==> src/rtl/core_pkg.sv <==
// Shared core types and constants: PC unit states, trap causes
// and the default address map.
package core_pkg;

   typedef enum logic [1:0] {
      BOOT = 2'd0,
      RUN  = 2'd1,
      HALT = 2'd2
   } pc_state_t;

   localparam logic [3:0] CAUSE_INSN_MISALIGNED = 4'd0;
   localparam logic [3:0] CAUSE_INSN_FAULT      = 4'd1;
   localparam logic [3:0] CAUSE_ILLEGAL_INSN    = 4'd2;
   localparam logic [3:0] CAUSE_BREAKPOINT      = 4'd3;
   localparam logic [3:0] CAUSE_ECALL_M         = 4'd11;

   localparam int          XLEN_DEFAULT         = 32;
   localparam logic [31:0] RESET_VECTOR_DEFAULT = 32'h0000_0000;
   localparam logic [31:0] TRAP_VECTOR_DEFAULT  = 32'h0000_0100;

endpackage

==> src/rtl/pc_next_sel.sv <==
// Next-PC priority mux: trap, mret, redirect (with alignment
// check), stall, sequential step.
module pc_next_sel
   import core_pkg::*;
#(
   parameter int              XLEN        = XLEN_DEFAULT,
   parameter logic [XLEN-1:0] TRAP_VECTOR = TRAP_VECTOR_DEFAULT,
   parameter int              ILEN_BYTES  = 4
) (
   input  logic [XLEN-1:0] pc,
   input  logic [XLEN-1:0] epc,
   input  logic            stall,
   input  logic            redirect_valid,
   input  logic [XLEN-1:0] redirect_target,
   input  logic            trap_req,
   input  logic            mret,
   output logic [XLEN-1:0] pc_next,
   output logic            save_epc,
   output logic            misalign
);

   localparam logic [XLEN-1:0] ALIGN_MASK = XLEN'(ILEN_BYTES - 1);
   localparam logic [XLEN-1:0] STEP       = XLEN'(ILEN_BYTES);

   logic tgt_misaligned;

   assign tgt_misaligned = |(redirect_target & ALIGN_MASK);

   always_comb begin
      pc_next  = pc + STEP;
      save_epc = 1'b0;
      misalign = 1'b0;
      priority case (1'b1)
         trap_req: begin
            pc_next  = TRAP_VECTOR;
            save_epc = 1'b1;
         end
         mret: begin
            pc_next = epc;
         end
         (redirect_valid && tgt_misaligned): begin
            pc_next  = TRAP_VECTOR;
            save_epc = 1'b1;
            misalign = 1'b1;
         end
         redirect_valid: begin
            pc_next = redirect_target;
         end
         stall: begin
            pc_next = pc;
         end
         default: begin
         end
      endcase
   end

endmodule

==> src/rtl/pc_unit.sv <==
// Program-counter unit: BOOT/RUN/HALT control, PC, exception PC,
// trap cause and misalignment pulse registers.
module pc_unit
   import core_pkg::*;
#(
   parameter int              XLEN         = XLEN_DEFAULT,
   parameter logic [XLEN-1:0] RESET_VECTOR = RESET_VECTOR_DEFAULT,
   parameter logic [XLEN-1:0] TRAP_VECTOR  = TRAP_VECTOR_DEFAULT,
   parameter int              ILEN_BYTES   = 4
) (
   input  logic            clk,
   input  logic            rst,
   input  logic            stall,
   input  logic            redirect_valid,
   input  logic [XLEN-1:0] redirect_target,
   input  logic            trap_req,
   input  logic [3:0]      trap_cause_in,
   input  logic            mret,
   input  logic            halt_req,
   input  logic            resume_req,
   output logic [XLEN-1:0] pc_out,
   output logic [XLEN-1:0] pc_plus_ilen,
   output logic            pc_valid,
   output logic [XLEN-1:0] epc_out,
   output logic [3:0]      cause_out,
   output logic            misalign_exc,
   output logic            halted
);

   localparam logic [XLEN-1:0] ALIGN_MASK = XLEN'(ILEN_BYTES - 1);
   localparam logic [XLEN-1:0] STEP       = XLEN'(ILEN_BYTES);

   if ((ILEN_BYTES != 2 && ILEN_BYTES != 4) ||
       (|(RESET_VECTOR & ALIGN_MASK)) ||
       (|(TRAP_VECTOR & ALIGN_MASK))) begin : g_bad_cfg
      $fatal(1, "pc_unit: illegal ILEN_BYTES or unaligned vector");
   end

   pc_state_t       state_q, state_d;
   logic [XLEN-1:0] pc_q, pc_d;
   logic [XLEN-1:0] epc_q, epc_d;
   logic [3:0]      cause_q, cause_d;
   logic            mis_q, mis_d;

   logic [XLEN-1:0] sel_pc;
   logic            sel_save;
   logic            sel_mis;

   pc_next_sel #(
      .XLEN        (XLEN),
      .TRAP_VECTOR (TRAP_VECTOR),
      .ILEN_BYTES  (ILEN_BYTES)
   ) u_sel (
      .pc              (pc_q),
      .epc             (epc_q),
      .stall           (stall),
      .redirect_valid  (redirect_valid),
      .redirect_target (redirect_target),
      .trap_req        (trap_req),
      .mret            (mret),
      .pc_next         (sel_pc),
      .save_epc        (sel_save),
      .misalign        (sel_mis)
   );

   always_ff @(posedge clk or posedge rst) begin
      if (rst) begin
         state_q <= BOOT;
         pc_q    <= RESET_VECTOR;
         epc_q   <= '0;
         cause_q <= '0;
         mis_q   <= 1'b0;
      end else begin
         state_q <= state_d;
         pc_q    <= pc_d;
         epc_q   <= epc_d;
         cause_q <= cause_d;
         mis_q   <= mis_d;
      end
   end

   always_comb begin
      state_d = state_q;
      unique case (state_q)
         BOOT: state_d = RUN;
         RUN:  if (halt_req && !trap_req) state_d = HALT;
         HALT: if (resume_req) state_d = RUN;
         default: state_d = BOOT;
      endcase
   end

   // Only RUN advances the PC; BOOT and HALT hold everything.
   always_comb begin
      pc_d    = pc_q;
      epc_d   = epc_q;
      cause_d = cause_q;
      mis_d   = 1'b0;
      if (state_q == RUN) begin
         pc_d  = sel_pc;
         mis_d = sel_mis;
         if (sel_save) begin
            epc_d   = pc_q;
            cause_d = trap_req ? trap_cause_in : CAUSE_INSN_MISALIGNED;
         end
      end
   end

   always_comb begin
      pc_valid = (state_q == RUN);
      halted   = (state_q == HALT);
   end

   assign pc_out       = pc_q;
   assign pc_plus_ilen = pc_q + STEP;
   assign epc_out      = epc_q;
   assign cause_out    = cause_q;
   assign misalign_exc = mis_q;

endmodule

==> config.mk <==
export PLATFORM = ihp-sg13g2
export DESIGN_NAME = pc_unit
export DESIGN_NICKNAME = d
export VERILOG_FILES = /design/src/rtl/core_pkg.sv /design/src/rtl/pc_next_sel.sv /design/src/rtl/pc_unit.sv
export SDC_FILE = /design/constraint.sdc
export NUM_CORES = 1
export LEC_CHECK = 0
export BUFFER_PORTS_ARGS = -buffer_cell sg13g2_buf_2
export CAP_MARGIN = 0
export CORE_ASPECT_RATIO = 1.2
export CORE_MARGIN = 20
export CORE_UTILIZATION = 45
export DETAILED_ROUTE_END_ITERATION = 8
export HOLD_SLACK_MARGIN = 0.06
export PLACE_DENSITY = 0.82
export SETUP_SLACK_MARGIN = 0.3
export SYNTH_ARGS = -nofsm -noshare
export SYNTH_HDL_FRONTEND = slang
export SYNTH_SLANG_ARGS = --single-unit
==> constraint.sdc <==
create_clock -name clk -period 2.35 [get_ports clk]
set_input_delay 0.5875 -clock clk [delete_from_list [all_inputs] [get_ports clk]]
set_output_delay 0.5875 -clock clk [all_outputs]
set_load 0.1 [all_outputs]
**After elaboration in Yosys (flattened, before gate mapping)**

Cells that the tools add are included.
W data, S select, Z words.

- Add/subtract/negate cells: 1
- $mul: 0
- Div/mod/pow operators: 0
- Magnitude comparators: 0
- Equal/unequal tests: 5
- Shift operators: 0
- Mux-type cells: 14
- Bitwise operators: 0
- Reduce and logical (&&, ||, !) cells: 8

Operators with widths:

| operator | count |
|---|---|
| $mux W32 | 5 |
| $add A32 B3 Y32 const B | 1 |
| $pmux W2 S3 | 1 |
| $reduce_and A2 Y1 | 3 |
| $mux W1 | 5 |
| $ne A5 B1 Y1 const B | 1 |
| $mux W2 | 2 |
| $mux W4 | 1 |
| $eq A2 B1 Y1 const B | 1 |
| $eq A2 B2 Y1 const B | 1 |
| $logic_and A1 B1 Y1 | 2 |
| $logic_not A2 Y1 | 1 |
| $ne A2 B1 Y1 const B | 1 |
| $ne A2 B2 Y1 const B | 1 |
| $reduce_or A2 Y1 | 1 |
| $logic_not A1 Y1 | 1 |

- Register bits: 71
- Bits in latches: 0
- Bits in writable memories: 0
- Bits in read-only memories: 0
- Bits of input ports: 44
- Memories: 0

**Depth between registers and ports, before layout**

Gate-level depths: netlist of the first run.

- Word-level depth: 6
- Mapped depth: 9
- Depth with buffers taken out: 5

**Modules after synthesis**

Synthesis of the first run repeated with hierarchy kept, for this count alone.

- Cells, all modules: 476
- Area, all modules: 8156.8 um2

By module, submodules not included:

| module | instances | cells each | area each (um2) | sequential area each (um2) |
|---|---|---|---|---|
| pc_unit | 1 | 248 | 5807.9 | 3478.2 |
| pc_next_sel | 1 | 228 | 2348.9 | 0.0 |

**Worst setup path after synthesis of the first run**

No wires, ideal clock.

- Path kind: flip-flop to output port
- Start point: register pc_q[11], in the netlist pc_out[11]
- End point: output port pc_plus_ilen[31]
- Arrival: 2.000 ns
- Data required time: 1.762 ns
- Slack: -0.237 ns
- Stages on the path, launching flop included: 7
- Buffers on the path: 1
- Path through: dfrbpq_1 -> nand4_1 -> or3_2 -> buf_4 -> nor3_2 -> nand3_1 -> xnor2_1

- Cells in the longest elaborated chain, start to end: 1

RTL lines:

| element | line | text |
|---|---|---|
| start: declaration | pc_unit.sv:40 | `logic [XLEN-1:0] pc_q, pc_d;` |
| start signal: assignment | pc_unit.sv:75 | `pc_q <= pc_d;` |
| $add A32 B3 Y32 | pc_unit.sv:114 | `assign pc_plus_ilen = pc_q + STEP;` |
| end: declaration | pc_unit.sv:22 | `output logic [XLEN-1:0] pc_plus_ilen,` |

No other way between the ends.

**Final worst setup path of the first run**

- Start point: register pc_q[12], in the netlist pc_out[12]
- End point: register pc_q[25], in the netlist pc_out[25]

- Cells in the longest elaborated chain, start to end: 6

RTL lines:

| element | line | text |
|---|---|---|
| $add A32 B3 Y32 | pc_next_sel.sv:30 | `pc_next = pc + STEP;` |
| $mux W32 (5 in series) | pc_next_sel.sv:33 | `priority case (1'b1)` |

No other way between the ends. The select of a mux whose other input is x is not followed.
A chain may end at the register's enable or synchronous reset.

==> metrics.md, run 1 <==
| Metric | Value |
|---|---|
| Synth area leaders | `dfrbpq_1 (45%), mux2_1 (6.4%), o21ai_1 (5.5%)` |
| Hpwl dp | `between 15,000 and 20,000 um` |
| # fillers | `794` |
| Total track usage | `around 10%` |
| CP Launch Type | `flop` |
| Routability cong. | `between 0.5 and 0.6` |
| Mapped Cells | `around 460` |
| DRT antenna net count | `0` |
| Routed vias | `approximately 4.6k` |
| Max Fclk | `about 450 MHz` |
| Worst r2r src | `pc_out[12]` |
| Reg-to-reg endpoint | `pc_out[25]` |
| CP startpoint | `pc_out[12]` |
| Prevailing post-synth register cell | `dfrbpq_1` |
| GRT overflow | `0` |
| Metal3 wire length | `roughly 9200 um` |
| Max-fanout violation count | `1` |
| Worst-case clock skew | `between 5 and 6 ps` |
| Finished Cell Area | `~0.011 mm^2` |
| Reg2Reg Depth | `23` |
| Metal2 Routed Length | `between 10,000 and 15,000 um` |
| ANT cells | `0` |
| Max Cap Viol | `0` |
| Drt wl/cell | `around 32 um` |
| FF-to-FF setup slack | `approximately 100 ps` |
| Slew Viols, Final | `0` |
| Share of the synthesized area in the top cell type | `45.18%` |
| Clock Latency Late Sink | `approximately 300 ps` |
| End of the critical path | `pc_out[25]` |
| Initial Utilization | `46.25%` |
| Final #Nets | `about 750` |
| # DRC | `0` |
| Ratio of cells with drive above 1 in the final layout | `32.12%` |
| Post-layout min period | `~2200 ps` |
| Status | `finished, violations left` |
| Final setup fails | `0` |
| Core area | `approximately 0.017 mm^2` |
| Leak | `0.4542 uW` |
| Top post-synthesis cells by count | `dfrbpq_1 (71), o21ai_1 (47), nand2_1 (35)` |
| Final hold vios | `0` |
| Synth cell types | `34` |
| RSZ-0062 raised after global routing | `true` |
| Worst vdd ir | `between 20 and 25 mV` |
| Critical Path AT | `2430 ps` |
| CTS tree | `done` |
| Required time worst endpoint | `2530 ps` |
| Die area | `about 0.029 mm^2` |
| DP Area | `between 0.009 and 0.01 mm^2` |
| Pwr Total | `approximately 5700 uW` |
| Std cell rows | `37` |
| Clock Pin Slew Worst Setup and Hold Paths | `roughly 30 ps` |
| Die Y | `roughly 180 um` |
| CP endpoint kind | `flop` |
| Vias per inst | `6.472` |
| Critical Path Max Stage Delay | `between 150 and 200 ps` |
| Post-CTS Hold Fix Bufs | `0` |
| Fin crit share | `between 90% and 100%` |
| Critical setup path kind | `reg -> reg` |
| Most common cell on crit path | `buf_1` |
| Vias in the first global route | `4,457` |
| Sequential area share after synthesis | `45.18%` |
| Crit-path slowest cell | `dfrbpq_2` |
| CTS buffer count | `17` |
| Metal4 wire length | `1508 um` |
| Synth Cell Area | `a little under 0.008 mm^2` |
| Drt initial violations | `around 340` |
| Synth warn | `1` |
| CP Cell Sequence | `nand4_1 > buf_1 > nor3_2 > buf_8 > buf_16 > nand3_1 > buf_1 > buf_1 > buf_2 > buf_1 > buf_1 > buf_1 > buf_1 > buf_1 > buf_1 > buf_1 > buf_1 > buf_2 > buf_1 > buf_1 > buf_1 > a21o_1 > a21o_1` |
| IO Count | `roughly 150` |
| Htree depth | `4` |
| Root buffer cell | `buf_8` |
| Min-Delay Path Class | `reg -> reg` |
| Area taken by multi-input logic gates | `between 0.003 and 0.004 mm^2` |
| Mapped Avg Cell Area | `16.78 um^2` |
| Routed WL | `roughly 23,000 um` |
| Post-synth top area cell | `dfrbpq_1` |
| Synth Register Bits | `slightly above 70` |
| First-pass GRT wire length | `roughly 33,000 um` |
| TAP cells | `0` |
| Slew HR | `around 76%` |
| Failing checks | `max-fanout violations` |
| FF/Latch Area | `roughly 0.0035 mm^2` |
| Placement Setup Slack | `about 180 ps` |
| Antenna violations before repair | `0` |
| Largest net degree at the start of global routing | `17` |
| Clk buf depth | `2` |
| CP max FO | `4` |
| Die Span X | `roughly 160 um` |
| CTS sink cnt | `71` |
| Worst slew pin tran | `~590 ps` |
| Port buffer count | `146` |
| Setup ws final | `between 100 and 150 ps` |
| Cell Count Post-Placement | `roughly 610` |
| Non-Filler Instances | `just over 700` |
| Cell Pwr Density | `between 500 and 600 mW/mm^2` |
| Area growth, synth to finish | `43.33%` |
| Syn Nets | `503` |
| Most common cell in the netlist | `dfrbpq_1` |
| DRT Pass-1 Iters | `5` |
[worst min-delay path by stage]
stage                            from          end  slack [ps]  cells past startpoint
after detailed placement  epc_out[19]  epc_out[19]         290                      2
after CTS                 epc_out[19]  epc_out[19]         300                      2
final                     epc_out[19]  epc_out[19]         300                      2
after global placement     epc_out[8]   epc_out[8]         280                      2
after global routing      epc_out[19]  epc_out[19]         320                      2
after floorplan            state_q[0]   state_q[0]         270                      1
[logic make-up after synthesis]
kind of cell              count (synthesis)  share of synthesized area, %
xor gates and xnor gates                 28                         5.279
and+or+nand+nor                         153                         18.99
DFF                                      71                         45.18
buffers and inverters                    70                         9.308
AOI/OAI and AO/OA                       109                         14.62
muxes                                    28                         6.622
[routing by layer]
layer	vias up	global-route usage, %	share of wire [%]
Metal1	2189	-	-
Metal2	2182	27.76	53
Metal3	255	14.67	40
Metal4	8	0.5825	6.5
Metal5	-	0	0.11
[registers in the layout, indices dropped and copies added (netlist names)]
name and cells:
misalign_exc 1, pc_out 32, state_q 2, epc_out 32, cause_out 4
[layout make-up]
type	count	area share (%)
Clock buffer	17	6.789
Clock inverter	9	0.4439
Inverter	18	0.8877
Multi-Input combinational cell	318	32.30
Sequential cell	71	31.84
Timing Repair Buffer	283	27.73
[worst max-delay path: cells and delay by family (launching register included)]
kind	cells	cell delay, ps
compound gates	2	220
buf+inv	18	1330
flops	1	190
simple gates	3	390
[per-stage QoR]
step | util, % | hold slack [ps] | setup TNS (ps)
CTS | 64.59 | 297.7 | 0
global route | 66.29 | 316.5 | 0
finish | 66.29 | 304.9 | 0
global placement | 56.08 | 282.5 | 0
floorplan | - | 271.6 | -2445
detailed placement | 56.08 | 289.0 | 0
[what timing repair did]
action                                  CTS  global route
setup buffers                            60            16
gates resized for setup                  36            21
endpoints found under the setup margin   25            24
pin swaps                                26            19
[where the power goes]
group | switching, uW | internal (uW)
Clock | 441 | 1030
Combinational | 1580 | 533
Sequential | 122 | 1960
[cell usage in the layout (no fill, tap or decap), types with 6 or more instances in the layout]
cell type  instances
a22oi_1           25
nor3_1             7
buf_1            110
and2_1             9
buf_8             14
nand3_1           16
inv_1             27
mux2_1            27
buf_2            141
a21oi_1           13
dfrbpq_2          20
xnor2_1           18
nand2_1           32
xor2_1            10
buf_16            29
buf_4              6
nand2b_1          13
o21ai_1           47
dfrbpq_1          51
a21o_1            18
nand4_1           22
nor2_1            16
No activity file was read; power rests on OpenSTA's default activity.
==> run 2, diff against run 1 <==
--- a/config.mk
+++ b/config.mk
@@ -13,6 +13,7 @@
 export DETAILED_ROUTE_END_ITERATION = 8
 export HOLD_SLACK_MARGIN = 0.06
 export PLACE_DENSITY = 0.82
+export RECOVER_POWER = 50
 export SETUP_SLACK_MARGIN = 0.3
 export SYNTH_ARGS = -nofsm -noshare
 export SYNTH_HDL_FRONTEND = slang
==> metrics.md, run 2 (synthesis gave the netlist of run 1 again) <==
| Metric | Value |
|---|---|
| Initial Utilization | `46.25% (unchanged)` |
| CTS sink cnt | `71 (unchanged)` |
| Final TNS setup | `0 ps (unchanged)` |
| Final setup fails | `0 (unchanged)` |
| RSZ-0062 raised after global routing | `true` |
| Die Y | `183.3 um (unchanged)` |
| DP Area | `0.009337 mm^2 (unchanged)` |
| Clock Pin Slew Worst Setup and Hold Paths | `30 ps (about the same)` |
| Htree depth | `4 (unchanged)` |
| Vias in the first global route | `4,457 (unchanged)` |
| Failing checks | `max-fanout violations` |
| Leak | `0.4517 uW (-0.55%)` |
| Metal2 Routed Length | `12,270 um (about the same)` |
| CP Launch Type | `flop` |
| Clk buf depth | `2 (unchanged)` |
| Core area | `0.01665 mm^2 (unchanged)` |
| Metal3 wire length | `9237 um (-0.12%)` |
| Final #Nets | `753 (unchanged)` |
| Ratio of cells with drive above 1 in the final layout | `25.28% (-6.8 points)` |
| Critical Path Max Stage Delay | `190 ps (about the same)` |
| IO Count | `147 (unchanged)` |
| Worst-case clock skew | `6.140 ps (+0.7564 ps)` |
| GRT overflow | `0 (unchanged)` |
| Max Cap Viol | `0 (unchanged)` |
| Worst vdd ir | `22.57 mV (+7.5%)` |
| Clock Latency Late Sink | `300 ps (about the same)` |
| Slew HR | `75.91% (-0.53 points)` |
| # DRC | `0 (unchanged)` |
| Routed vias | `4,625 (-0.19%)` |
| Antenna violations before repair | `0 (unchanged)` |
| Largest net degree at the start of global routing | `17 (unchanged)` |
| Routed WL | `23,040 um (about the same)` |
| Post-layout util | `65.76% (-0.53 points)` |
| Most common cell on crit path | `buf_1` |
| Die Span X | `159.4 um (unchanged)` |
| Final hold vios | `0 (unchanged)` |
| CTS buffer count | `17 (unchanged)` |
| Std cell rows | `37 (unchanged)` |
| Fin crit share | `95.22% (-0.38 points)` |
| First-pass GRT wire length | `33,240 um (unchanged)` |
| Drt wl/cell | `32.17 um (about the same)` |
| DRT Pass-1 Iters | `4 (-1)` |
| TAP cells | `0 (unchanged)` |
| Placement Setup Slack | `180.0 ps (unchanged)` |
| Routability cong. | `0.5647 (unchanged)` |
| ANT cells | `0 (unchanged)` |
| Required time worst endpoint | `2530 ps (about the same)` |
| Die area | `0.02922 mm^2 (unchanged)` |
| Crit-path slowest cell | `dfrbpq_2` |
| Area growth, synth to finish | `42.18%` |
| DRT antenna net count | `0 (unchanged)` |
| Cell Pwr Density | `514.6 mW/mm^2 (+0.19%)` |
| Port buffer count | `146 (unchanged)` |
| CP Cell Sequence | `nand4_1 > buf_1 > nor3_2 > buf_8 > buf_16 > nand3_1 > buf_1 > buf_1 > buf_2 > buf_1 > buf_1 > buf_1 > buf_1 > buf_1 > buf_1 > buf_1 > buf_1 > buf_2 > buf_1 > buf_1 > buf_1 > a21o_1 > a21o_1` |
| Vias per inst | `6.459 (-0.19%)` |
| Most frequent cells in the layout | `buf_1 (159), buf_2 (92), dfrbpq_1 (51)` |
| Finished Cell Area | `0.01095 mm^2 (-0.81%)` |
| Drt initial violations | `355 (+3.2%)` |
| Root buffer cell | `buf_8` |
| CP endpoint kind | `flop` |
| Post-layout min period | `2238 ps (-8.949 ps)` |
| CP max FO | `4 (unchanged)` |
| Max-fanout violation count | `1 (unchanged)` |
| Total track usage | `10.32% (unchanged)` |
| Slew Viols, Final | `0 (unchanged)` |
| Hpwl dp | `16,330 um (unchanged)` |
| Worst slew pin tran | `604.0 ps (+13.31 ps)` |
| Setup ws final | `112.4 ps (+8.949 ps)` |
| CTS tree | `done` |
| Status | `finished, violations left` |
| Critical Path AT | `2420 ps (about the same)` |
| Commonest non-fill, non-tap cell in the layout | `buf_1` |
| Critical setup path kind | `reg -> reg` |
| Min-Delay Path Class | `reg -> reg` |
| Metal4 wire length | `1534 um (+1.7%)` |
| Max Fclk | `446.9 MHz (+0.40%)` |
[run 2: final cells by class]
type | count | area, um^2
inverter | 18 | 97.98
sequential | 71 | 3514
clock inverter | 9 | 48.99
clock buffer | 17 | 749.3
fill | 824 | 5701
timing repair buffer | 283 | 2972
multi-input combinational | 318 | 3565
[run 2: per-stage QoR]
| stage | std cells | total power, uW | hold WS [ps] |
|---|---|---|---|
| global route | 716 | 5799 | 316.5 |
| CTS | 700 | 5598 | 297.7 |
| detailed placement | 614 | 4069 | 289.0 |
| global placement | 614 | 4034 | 282.5 |
| finish | 716 | 5634 | 304.7 |
| floorplan | 459 | 3598 | 271.6 |
[run 2: timing repair]
| action | CTS | global route |
|---|---|---|
| hold buffers | 0 | 0 |
| resized for setup | 36 | 21 |
| pin swaps | 26 | 19 |
| setup buffers | 60 | 16 |
| setup endpoints to repair | 25 | 24 |
[run 2: worst max-delay path: cells and delay by family (launching register included)]
kind / cells / cell delay (ps)
buffers and inverters: 18 / 1320
AOI/OAI and AO/OA: 2 / 220
and+or+nand+nor: 3 / 390
DFF: 1 / 190
[run 2: layer usage]
layer / GRT usage (%) / up-vias / share of wire [%]
Metal1: - / 2189 / -
Metal2: 27.76 / 2173 / 53
Metal3: 14.67 / 263 / 40
Metal4: 0.5825 / 0 / 6.7
Metal5: 0 / - / 0
[run 2: power by group]
part           switching, uW  total (uW)  internal (uW)
sequential               119        2080           1960
clock                    445        1470           1030
combinational           1580        2080            497
[run 2: final timing paths]
kind	startpoint	to	slack, ps	depth (start not counted)
worst min register to register	epc_out[0]	pc_out[0]	300	2
min in group asynchronous	rst	state_q[1]	690	2
worst max-delay path	pc_out[12]	pc_out[25]	110	23
worst min-delay path	epc_out[0]	pc_out[0]	300	2
worst max register to register	pc_out[12]	pc_out[25]	110	23
max in group asynchronous	rst	epc_out[17]	1120	4
==> run 3, diff against run 2 <==
--- a/config.mk
+++ b/config.mk
@@ -9,10 +9,10 @@
 export CAP_MARGIN = 0
 export CORE_ASPECT_RATIO = 1.2
 export CORE_MARGIN = 20
-export CORE_UTILIZATION = 45
+export CORE_UTILIZATION = 41
 export DETAILED_ROUTE_END_ITERATION = 8
 export HOLD_SLACK_MARGIN = 0.06
-export PLACE_DENSITY = 0.82
+export PLACE_DENSITY = 0.76
 export RECOVER_POWER = 50
 export SETUP_SLACK_MARGIN = 0.3
 export SYNTH_ARGS = -nofsm -noshare
==> metrics.md, run 3 (synthesis gave the netlist of run 1 again) <==
| Metric | Value |
|---|---|
| Status | `finished, violations left` |
| Failing checks | `max-fanout violations` |
| Post-layout min period | `2222 ps (-15.60 ps)` |
| Critical Path Max Stage Delay | `210 ps (+20 ps)` |
| Final setup fails | `0 (unchanged)` |
| Largest net degree at the start of global routing | `17 (unchanged)` |
| Clock power frac | `26.2% (about the same)` |
| Total track usage | `9.492% (-0.82 points)` |
| Required time worst endpoint | `1760 ps (-770 ps)` |
| Vias in the first global route | `4,487 (+0.67%)` |
| Drt wl/cell | `31.01 um (-3.6%)` |
| Root buffer cell | `buf_8` |
| DP Area | `0.009364 mm^2 (+0.29%)` |
| Finished Cell Area | `0.01100 mm^2 (+0.48%)` |
| DRT antenna net count | `0 (unchanged)` |
| CTS sink cnt | `71 (unchanged)` |
| Vias per inst | `6.313 (-2.3%)` |
| CTS tree | `done` |
| Slew Viols, Final | `0 (unchanged)` |
| Crit-path slowest cell | `or3_2` |
| Hpwl dp | `16,510 um (+1.1%)` |
| CP endpoint kind | `primary output` |
| Port buffer count | `146 (unchanged)` |
| Pwr Total | `5597 uW (-0.66%)` |
| CP Buf/Inv Count | `4 (-14)` |
| Logic pwr share | `36.6% (-0.3 points)` |
| Min-Delay Path Class | `reg -> reg` |
| CTS buffer count | `17 (unchanged)` |
| Min-delay src | `epc_out[31]` |
| RSZ-0062 raised after global routing | `true` |
| GRT overflow | `0 (unchanged)` |
| CP Launch Type | `flop` |
| Max Cap Viol | `0 (unchanged)` |
| CP max FO | `3 (-1)` |
| Clock Latency Late Sink | `300 ps (about the same)` |
| Drt initial violations | `251 (-29%)` |
| Antenna violations before repair | `0 (unchanged)` |
| Leak | `0.5564 uW (+23%)` |
| Worst vdd ir | `15.24 mV (-32%)` |
| Worst-case clock skew | `6.797 ps (+0.6575 ps)` |
| Most frequent cells in the layout | `buf_1 (164), buf_2 (96), dfrbpq_1 (54)` |
| Initial Utilization | `41.85% (-4.4 points)` |
| CP startpoint | `pc_out[8]` |
| Critical Path AT | `1630 ps (-790 ps)` |
| Sequential Power Share | `37.1% (+0.2 points)` |
| TAP cells | `0 (unchanged)` |
| Routability cong. | `0.5352 (-5.2%)` |
| Die area | `0.03139 mm^2 (+7.4%)` |
| First-pass GRT wire length | `33,080 um (-0.48%)` |
| Max-fanout violation count | `1 (unchanged)` |
| Clk buf depth | `2 (unchanged)` |
| ANT cells | `0 (unchanged)` |
| Die Span X | `165.1 um (+3.6%)` |
| Slew HR | `82.29% (+6.4 points)` |
| Fin crit share | `94.55% (-0.66 points)` |
| Max Fclk | `450.1 MHz (+0.70%)` |
| Sw frac | `37.97% (-0.13 points)` |
| Commonest non-fill, non-tap cell in the layout | `buf_1` |
| Die Y | `190.1 um (+3.7%)` |
| # fillers | `965 (+17%)` |
| Ratio of cells with drive above 1 in the final layout | `25.66% (+0.38 points)` |
| Htree depth | `4 (unchanged)` |
| P_int | `3471 uW (-0.46%)` |
| Final #Nets | `762 (+1.2%)` |
| Worst slew pin tran | `444.1 ps (-159.9 ps)` |
| Routed vias | `4,577 (-1.0%)` |
| Routed WL | `22,480 um (-2.4%)` |
| # DRC | `0 (unchanged)` |
| Worst r2r src | `pc_out[8]` |
| Clock Pin Slew Worst Setup and Hold Paths | `30 ps (about the same)` |
| DRT Pass-1 Iters | `4 (unchanged)` |
| Net switching power | `2125 uW (-0.99%)` |
| Final hold vios | `0 (unchanged)` |
| IO Count | `147 (unchanged)` |
| Critical setup path kind | `reg -> out` |
| Area growth, synth to finish | `42.86%` |
| CP Cell Sequence | `nand4_1 > buf_2 > buf_1 > or3_2 > buf_8 > nor3_2 > nand3_1 > xnor2_1 > buf_16` |
| Std cell rows | `39 (+5.4%)` |
| Cell Pwr Density | `508.8 mW/mm^2 (-1.1%)` |
| Core area | `0.01840 mm^2 (+11%)` |
| Crit path max-delay family | `simple AND/OR/NAND/NOR gates` |
## run 3: cell count changes in the layout (fill, tap and decap cells not counted), sizes merged
cell / delta
buf: +9
## run 3: what timing repair did
item	in CTS	in global routing
pin swaps	30	18
setup buffers	59	20
setup endpoints to repair	26	23
hold buffers	0	0
gates resized for setup	47	15
## run 3: worst register-to-register path: stages, from the launching register on
cell and delay (ps):
dfrbpq_2 190, nand4_1 110, buf_2 110, buf_8 80, buf_8 70, nor4_2 190
buf_1 120, buf_2 80, buf_1 70, buf_1 70, buf_1 70, buf_1 70
buf_1 70, buf_1 70, buf_1 60, buf_1 70, buf_1 70, buf_1 70
buf_1 70, buf_2 80, nand3b_1 130, a21oi_2 90, a21o_1 90
## run 3: through the flow
stage / utilization [%] / TNS (ps) / worst slack, ps / hold WS [ps] / cells
floorplan: - / -2445 / -212.9 / 271.6 / 459
global placement: 50.90 / 0 / 292.4 / 282.2 / 620
detailed placement: 50.90 / 0 / 211.9 / 294.5 / 620
CTS: 58.93 / 0 / 139.7 / 302.8 / 705
global route: 59.79 / -21.99 / -21.99 / 319.9 / 725
finish: 59.79 / 0 / 128.0 / 305.4 / 725
## run 3: per-layer routing
| metal | GRT usage [%] | part of all wire (%) | wire length (um) | vias up |
|---|---|---|---|---|
| Metal2 | 25.03 | 53 | 11910 | 2166 |
| Metal4 | 0.1279 | 6.1 | 1364 | 0 |
| Metal3 | 13.92 | 41 | 9206 | 198 |
| Metal1 | - | - | - | 2213 |
| Metal5 | 0 | 0 | 0 | - |
## run 3: layout make-up
cell class                 count  area [um^2]  share of cell area (%)
clock buffer                  17        749.3                   6.812
clock inverter                 9        48.99                  0.4453
multi-input combinational    318         3576                   32.51
inverter                      18        97.98                  0.8906
sequential                    71         3509                   31.90
timing repair buffer         292         3019                   27.45
## run 3: power groups by stage
| stage | logic [uW] | clock network (uW) | registers (uW) |
|---|---|---|---|
| 2_1_floorplan | 776 | 0 | 2820 |
| 3_3_place_gp | 1940 | 0 | 2100 |
| 3_5_place_dp | 1950 | 0 | 2110 |
| 4_1_cts | 2040 | 1480 | 2090 |
| 5_1_grt | 2140 | 1530 | 2100 |
| 6_report | 2050 | 1470 | 2080 |
## run 3: final timing paths
| check | endpoint | slack [ps] | depth (start not counted) |
|---|---|---|---|
| worst max-delay path | pc_plus_ilen[31] | 130 | 9 |
| worst min-delay path | epc_out[31] | 310 | 2 |
| worst max register to register | pc_out[13] | 130 | 22 |
| worst min register to register | epc_out[31] | 310 | 2 |
| max in group asynchronous | epc_out[28] | 1190 | 4 |
| min in group asynchronous | pc_out[4] | 620 | 2 |
